**src/rtl/microcode_sequencer.sv**
```systemverilog
// microcode_sequencer: loadable microcode store plus a fetch/execute sequencer.
// A control word is selected by {opcode, latched flags, micro-step}. Every
// instruction costs one FETCH cycle followed by 1..2**STEP_W EXEC cycles.
// Optional feature macro: MCSEQ_TRAP_EN. When it is defined, each store word
// carries a valid bit and executing an unwritten word traps into HALT.
module microcode_sequencer #(
  parameter int                OP_W       = 4,
  parameter int                FLAG_W     = 2,
  parameter int                STEP_W     = 2,
  parameter int                CW_W       = 13,
  parameter logic [CW_W-1:0]   FETCH_WORD = 13'h1008
) (
  input  logic                             clk,
  input  logic                             reset,
  input  logic                             en,
  input  logic [OP_W-1:0]                  opcode,
  input  logic [FLAG_W-1:0]                flags,
  input  logic                             wr_en,
  input  logic [OP_W+FLAG_W+STEP_W-1:0]    wr_addr,
  input  logic [CW_W:0]                    wr_data,
  output logic [CW_W-1:0]                  ctrl,
  output logic                             fetch,
  output logic [STEP_W-1:0]                step,
  output logic                             trap
);

  localparam int                AW       = OP_W + FLAG_W + STEP_W;
  localparam int                DEPTH    = 1 << AW;
  localparam logic [STEP_W-1:0] STEP_MAX = '1;

  typedef enum logic [1:0] {S_FETCH, S_EXEC, S_HALT} state_t;

  state_t              state_q, state_n;
  logic [STEP_W-1:0]   step_q, step_n;
  logic [OP_W-1:0]     op_q, op_n;
  logic [FLAG_W-1:0]   fl_q, fl_n;

  // Bit CW_W of each word is END; contents survive reset, zero at power-up.
  logic [CW_W:0]       store [DEPTH] = '{default: '0};
  logic [AW-1:0]       rd_addr;
  logic [CW_W:0]       rd_word;
  logic                rd_end;
  logic                rd_valid;

  assign rd_addr = {op_q, fl_q, step_q};
  assign rd_word = store[rd_addr];
  assign rd_end  = rd_word[CW_W];

  // Store write port; reset takes priority so a write during reset is dropped.
  always_ff @(posedge clk) begin
    if (!reset && wr_en) store[wr_addr] <= wr_data;
  end

`ifdef MCSEQ_TRAP_EN
  logic [DEPTH-1:0] valid_q;
  logic             trap_q, trap_n;

  // Valid bits: cleared by reset, set by any write to that word.
  always_ff @(posedge clk) begin
    if (reset)      valid_q <= '0;
    else if (wr_en) valid_q[wr_addr] <= 1'b1;
  end

  assign rd_valid = valid_q[rd_addr];
  assign trap     = trap_q;
`else
  assign rd_valid = 1'b1;
  assign trap     = 1'b0;
`endif

  // State register: sequencer state, micro-step and the latched instruction.
  always_ff @(posedge clk) begin
    if (reset) begin
      state_q <= S_FETCH;
      step_q  <= '0;
      op_q    <= '0;
      fl_q    <= '0;
`ifdef MCSEQ_TRAP_EN
      trap_q  <= 1'b0;
`endif
    end else begin
      state_q <= state_n;
      step_q  <= step_n;
      op_q    <= op_n;
      fl_q    <= fl_n;
`ifdef MCSEQ_TRAP_EN
      trap_q  <= trap_n;
`endif
    end
  end

  // Next-state logic; en=0 holds everything except the HALT state, which
  // has no way out but reset anyway.
  always_comb begin
    state_n = state_q;
    step_n  = step_q;
    op_n    = op_q;
    fl_n    = fl_q;
`ifdef MCSEQ_TRAP_EN
    trap_n  = trap_q;
`endif
    case (state_q)
      S_FETCH: begin
        if (en) begin
          // Flags are captured here once and held for the whole instruction.
          state_n = S_EXEC;
          op_n    = opcode;
          fl_n    = flags;
          step_n  = '0;
        end
      end
      S_EXEC: begin
        if (en) begin
`ifdef MCSEQ_TRAP_EN
          if (!rd_valid) begin
            state_n = S_HALT;
            trap_n  = 1'b1;
          end else
`endif
          if (rd_end || step_q == STEP_MAX) begin
            // Running off the last step is legal and simply ends the instruction.
            state_n = S_FETCH;
            step_n  = '0;
          end else begin
            step_n  = step_q + 1'b1;
          end
        end
      end
      S_HALT:  state_n = S_HALT;
      default: state_n = S_FETCH;
    endcase
  end

  // Output decode from registered state; an invalid word reads as zero.
  always_comb begin
    ctrl  = '0;
    fetch = 1'b0;
    case (state_q)
      S_FETCH: begin
        ctrl  = FETCH_WORD;
        fetch = 1'b1;
      end
      S_EXEC:  ctrl = rd_valid ? rd_word[CW_W-1:0] : '0;
      default: ctrl = '0;
    endcase
  end

  assign step = step_q;

endmodule
```
**config.mk**
```make
export PLATFORM = asap7
export DESIGN_NAME = microcode_sequencer
export DESIGN_NICKNAME = d
export VERILOG_FILES = /design/src/rtl/microcode_sequencer.sv
export SDC_FILE = /design/constraint.sdc
export NUM_CORES = 2
export LEC_CHECK = 0
export ABC_AREA = 1
export BUFFER_PORTS_ARGS = -buffer_cell BUFx2_ASAP7_75t_R
export CAP_MARGIN = 20
export CORE_MARGIN = 1
export CORE_UTILIZATION = 67
export CORNER = TC
export CTS_CLUSTER_DIAMETER = 25
export DETAILED_ROUTE_END_ITERATION = 16
export PLACE_DENSITY = 0.86
export SLEW_MARGIN = 15
export SYNTH_ARGS = -nofsm -noshare
export SYNTH_HDL_FRONTEND = slang
export SYNTH_SLANG_ARGS = --single-unit
```
**constraint.sdc**
```tcl
# times in ps, capacitances in fF
create_clock -name clk -period 650 [get_ports clk]
set_input_delay 0 -clock clk [delete_from_list [all_inputs] [get_ports clk]]
set_output_delay 0 -clock clk [all_outputs]
set_load 5 [all_outputs]
```
# --- After elaboration in Yosys (flattened, before gate mapping) ---
# Memories as Yosys holds them, arrays and structs flattened.
# Index checks and enable logic that the tools add are counted.
totals:
  register_bits: 10
  elab_cells: 32
  mem_count: 1
  ram_bits: 3584
  in_bits: 32
mem_list:
  columns: ["memory", "words", "width", "read_ports", "rd_clocked_by_memory_dff", "write_ports", "line_no", "text"]
  rows:
  - ["store", 256, 14, 1, 0, 1, "39", "logic [CW_W:0] store [DEPTH] = '{default: '0};"]
classes:
  n_addsub: 1
  n_reduce_logical: 8
  mux: 12
  n_eq_ne: 6
ops:
  columns: ["cell", "n"]
  rows:
  - ["$pmux 13 s2", 1]
  - ["$mux 2", 6]
  - ["$ne 2x2->1 const B", 3]
  - ["$pmux 2 s3", 1]
  - ["$reduce_and 3->1", 2]
  - ["$eq 2x2->1 const B", 2]
  - ["$pmux 2 s2", 1]
  - ["$mux 1", 3]
  - ["$add 2x1->2 const B", 1]
  - ["$eq 2x1->1 const B", 1]
  - ["$logic_not 2->1", 1]
  - ["$reduce_and 2->1", 1]
  - ["$reduce_bool 2->1", 1]
  - ["$logic_and 1x1->1", 1]
  - ["$logic_not 1->1", 1]
  - ["$logic_or 1x1->1", 1]

# --- Logic depth before layout (Yosys ltp) ---
logic_depth:
  word_depth: 5
  ltp_mapped: 15
  depth_no_buf: 13

# --- Worst setup path before layout ---
# OpenSTA, ideal clock, no wires.
synth_path:
  path_kind: "reg-to-reg"
  start: "register step_q[0] (netlist: step[0])"
  end: "register step_q[0] (netlist: step[0])"
  n_path_buf: 3
  setup_slack_ps: 300.2
  period_less_slack_ps: 349.8
  arrival_time_ps: 329.0
  setup_ps: 20.8
  stages_incl_launch_ff: 15
  path_cell_list: "DFFHQNx1 -> INVx6 -> BUFx12f -> BUFx12f -> BUFx3 -> AOI211x1 -> OAI21x1 -> AOI21x1 -> OAI21x1 -> AOI21x1 -> AOI21x1 -> NAND2x1 -> AOI21x1 -> NAND2x1 -> AOI21x1"
synth_between:
  elab_chain_len: 5
  elab_cells_between_ends: 7
  cone_classes: "add/sub (1); eq/ne (1); mux (3); reduce/logical (1); memory (1)"
synth_lines:
  columns: ["item", "line_no", "text"]
  rows:
  - ["start: declaration", "34", "logic [STEP_W-1:0] step_q, step_n;"]
  - ["start signal: assignment", "83", "step_q <= step_n;"]
  - ["$mem_v2 256x14 / $eq 2x2->1 (equally long branches)", null, null]
  - ["$logic_or 1x1->1", "120", "if (rd_end || step_q == STEP_MAX) begin"]
  - ["$mux 2 (*)", "120", null]
  - ["$mux 2 (*)", "113", "if (en) begin"]
  - ["$pmux 2 s2 (*)", "102", "case (state_q)"]
# Every way passes the cells marked *; elsewhere a longest branch is shown, timed or not. The select of a mux whose other input is x is not followed.
# A chain may end at the register's enable or synchronous reset.

# --- Final worst setup path ---
layout_path:
  start: "register fl_q[1]"
  end: "output port ctrl[12]"
layout_between:
  elab_chain_len: 2
layout_lines:
  columns: ["item", "line_no", "text"]
  rows:
  - ["start: declaration", "36", "logic [FLAG_W-1:0] fl_q, fl_n;"]
  - ["start signal: assignment", "85", "fl_q <= fl_n;"]
  - ["$mem_v2 256x14", null, null]
  - ["$pmux 13 s2", "138", "case (state_q)"]
  - ["end: declaration", "21", "output logic [CW_W-1:0] ctrl,"]
# Every way passes these cells.

==> flow_metrics.tcl <==
set metrics [dict create \
    status "finished, violations left" \
    violations "slew limit, setup timing" \
    p_int_mw 10.99 \
    p_seq_share_pct 48.4 \
    fin_nets 17180 \
    clk_pin_slew_worst_paths_ps 18 \
    synth_warnings 1 \
    yosys-top-cells-area "DFFHQNx1, OA21x2, NAND2x1" \
    rows 222 \
    hold_viol 0 \
    max_slew_margin_pct -7.730 \
    drt-initial-drc-count 3816 \
    n_antenna_cell 0 \
    fillers 17010 \
    wl_m3_um 28880 \
    cts_inserted_buffers 184 \
    p_leak_nw 2671 \
    wl_per_cell_um 3.316 \
    fin_ws_ps -51.08 \
    cts_root_buf "BUFx16f" \
    clockBufferDepth 4 \
    wl_m4_um 10240 \
    drive_gt1_share_pct 30.26 \
    yosysSeqAreaShare_pct 43.22 \
    cp_max_fo 83 \
    crit_path_start_kind "flop" \
    synth_top_area_share_pct 43.22 \
    cts_tree "built" \
    async_flop_share_pct 0 \
    reg2regPathDepth 14 \
    die_w_um 62.16 \
    grt_pass1_wl_um 84570 \
    stdcell_area_sq_um 2474 \
    portBuffers 47 \
    setup_tns_ps -411.8 \
    rsz0062_at_grt "true" \
    syn-cell-area_sq_um 2425 \
    syn2layout_area_growth_pct 2.011 \
    worstPathArrival_ps 701 \
    power.density_nw_per_um2 5826 \
    cp-end-kind "output pin" \
    tightest_slew_ps 344.7 \
    overflow 0 \
    cp.required_ps 650 \
    ys_types 32 \
    hpwl_um 32490 \
    whs_ps 6.304 \
    dieArea_sq_um 3864 \
    wl_um 59570 \
    avgViaCountPerCell 9.311 \
    p_sw_share_pct 23.70 \
    clockPowerShare_pct 39.8 \
    ir_drop_v 0.003442 \
    initial_core_util_pct 67.31 \
    ant_nets 0 \
    vias 167300 \
    period_needed_ps 701.1 \
    grt_pass1_vias 142700 \
    highest_layer "M7" \
    ys_ff_latch 3594 \
    fmax_mhz 1426 \
    die_h_um 62.16 \
    gp_congestion 0.6041 \
    finClkSkew_ps 10.75 \
    grt_max_degree 185 \
    worstSetupPathType "reg2out" \
    htreeDepth 4 \
    wl_m2_um 18810 \
    syn_nets 18140 \
    min_delay_path_depth 6 \
    fin_util_pct 68.66 \
    placed_area_sq_um 2330 \
    finalCritPeriodShare_pct 107.9 \
    comb_power_share_pct 11.8 \
    hp-class "in2reg" \
    drc_errors 0 \
    power_switching_mw 3.415 \
    finalMaxSlewViolations 17 \
    yosys.area.top_type "DFFHQNx1" \
    ys.flop_type "DFFHQNx1" \
    syn_inst 18110 \
    core_area_sq_um 3603 \
    setup_viol 13 \
    grt.total_usage_pct 17.16 \
    clkSinkCount 3594 \
    avgSynthCellArea_sq_um 0.1339 \
    clk_latency_ps 134 \
    drv_cap 0 \
    dr.pass1.iters 6 \
    io_pins 49 \
]
## power groups by stage
stage               Combinational, mW  Sequential, mW  Clock (mW)
floorplan                        1.37            7.17           0
global placement                 1.57            7.20           0
detailed placement               1.58            7.20           0
CTS                              1.63            6.98        5.70
global route                     1.74            6.97        5.88
finish                           1.70            6.97        5.74
## metal layers
| metal | track usage [%] | vias to the layer above |
|---|---|---|
| M6 | 0.07910 | 4 |
| M1 | - | 59650 |
| M4 | 5.093 | 999 |
| M7 | 0 | - |
| M3 | 35.50 | 14160 |
| M5 | 2.743 | 43 |
| M2 | 40.29 | 92440 |
## final timing paths
path	end	start	slack [ps]
max reg2reg	state_q[0]$_SDFFE_PP0P_	fl_q[1]$_SDFFE_PP0P_	58
min	store[19][0]$_DFFE_PP_	wr_data[0]	6
min reg2reg	store[136][4]$_DFFE_PP_	store[136][4]$_DFFE_PP_	65
max	ctrl[12]	fl_q[1]$_SDFFE_PP0P_	-51
## cells by family (layout without fill, tap and decap cells)
logic type | after synthesis | after routing | share of synthesized area (%)
compound gates | 8389 | 8389 | 34.21
simple gates | 4250 | 4250 | 16.02
flops | 3594 | 3594 | 43.22
buf+inv | 1877 | 1065 | 6.554
other cells | 1 | 1 | 0.001804
## stage by stage
step,power (mW),setup WS [ps],std cells
4_1_cts,14.31,-6.103,17890
3_3_place_gp,8.764,55.69,17360
5_1_grt,14.59,-42.93,17970
3_5_place_dp,8.775,54.40,17360
6_report,14.41,-51.08,17970
2_1_floorplan,8.543,300.2,18110
## cells in the mapped netlist (50+ instances only)
cell type,number
NAND2x2,257
OA21x2,3959
AOI21x1,305
BUFx2,1110
DFFHQNx1,3594
OAI21x1,363
BUFx4f,50
AO221x1,211
BUFx3,340
AND2x2,60
AND3x1,58
NOR2x1,316
BUFx6f,183
INVx1,138
AO21x1,3492
NAND2x1,3532
## repair_timing
item | 4_1_cts | 5_1_grt
setup endpoints to repair | 13 | 13
pin swaps | 28 | 51
hold buffers | 160 | 0
cloned | 13 | 49
setup buffers | 18 | 24
hold endpoints to repair | 2083 | 0
## cell type report
| type | count | area (sq um) | area share, % |
|---|---|---|---|
| timing repair inverter | 3 | 0.3791 | 0.01532 |
| clock inverter | 40 | 5.088 | 0.2057 |
| sequential | 3594 | 1048 | 42.37 |
| timing repair buffer | 586 | 76.75 | 3.103 |
| clock buffer | 293 | 98.59 | 3.986 |
| tap | 668 | 19.48 | 0.7875 |
| tie | 1 | 0.04374 | 0.001768 |
| multi-input combinational | 12640 | 1218 | 49.24 |
| inverter | 143 | 7.159 | 0.2894 |
## placed cells by master (no fill, tap or decap), types with 3 or more instances in the layout
master	synthesis	layout
BUFx8	0	40
AO221x1	211	211
AOI211x1	29	29
INVx6	1	3
INVx8	0	6
INVx2	2	4
NAND2x1	3532	3532
NOR2x1	316	315
NOR2x2	12	13
OAI21x1	363	363
NOR3x1	11	11
INVx5	0	4
AO31x2	4	4
AO21x1	3492	3491
BUFx12f	24	24
INVx1	138	132
DFFHQNx1	3594	3587
NAND2x2	257	257
AND3x1	58	58
BUFx6f	183	104
AND2x2	60	60
AOI21x1	305	305
BUFx24	0	195
BUFx4f	50	50
INVx3	1	27
OA21x2	3959	3959
BUFx4	8	6
BUFx16f	0	48
BUFx2	1110	194
BUFx3	340	162
BUFx10	0	56
DFFHQNx3	0	6
AOI221x1	25	25
## state kept, by name, summed over array words and instances, names as in the netlist
name and cells:
fl_q 2, store 3584, op_q 4, step 2
state_q 2
## worst max-delay path, stage by stage, from the launching register on
cell and delay (ps):
DFFHQNx3 101, INVx4 28, BUFx10 41, BUFx3 85, AO21x1 37, AOI21x1 19, OAI21x1 23, NAND3x1 28
AOI21x1 19, AOI21x1 31, BUFx3 35
No activity file was read; power rests on OpenSTA's default activity.
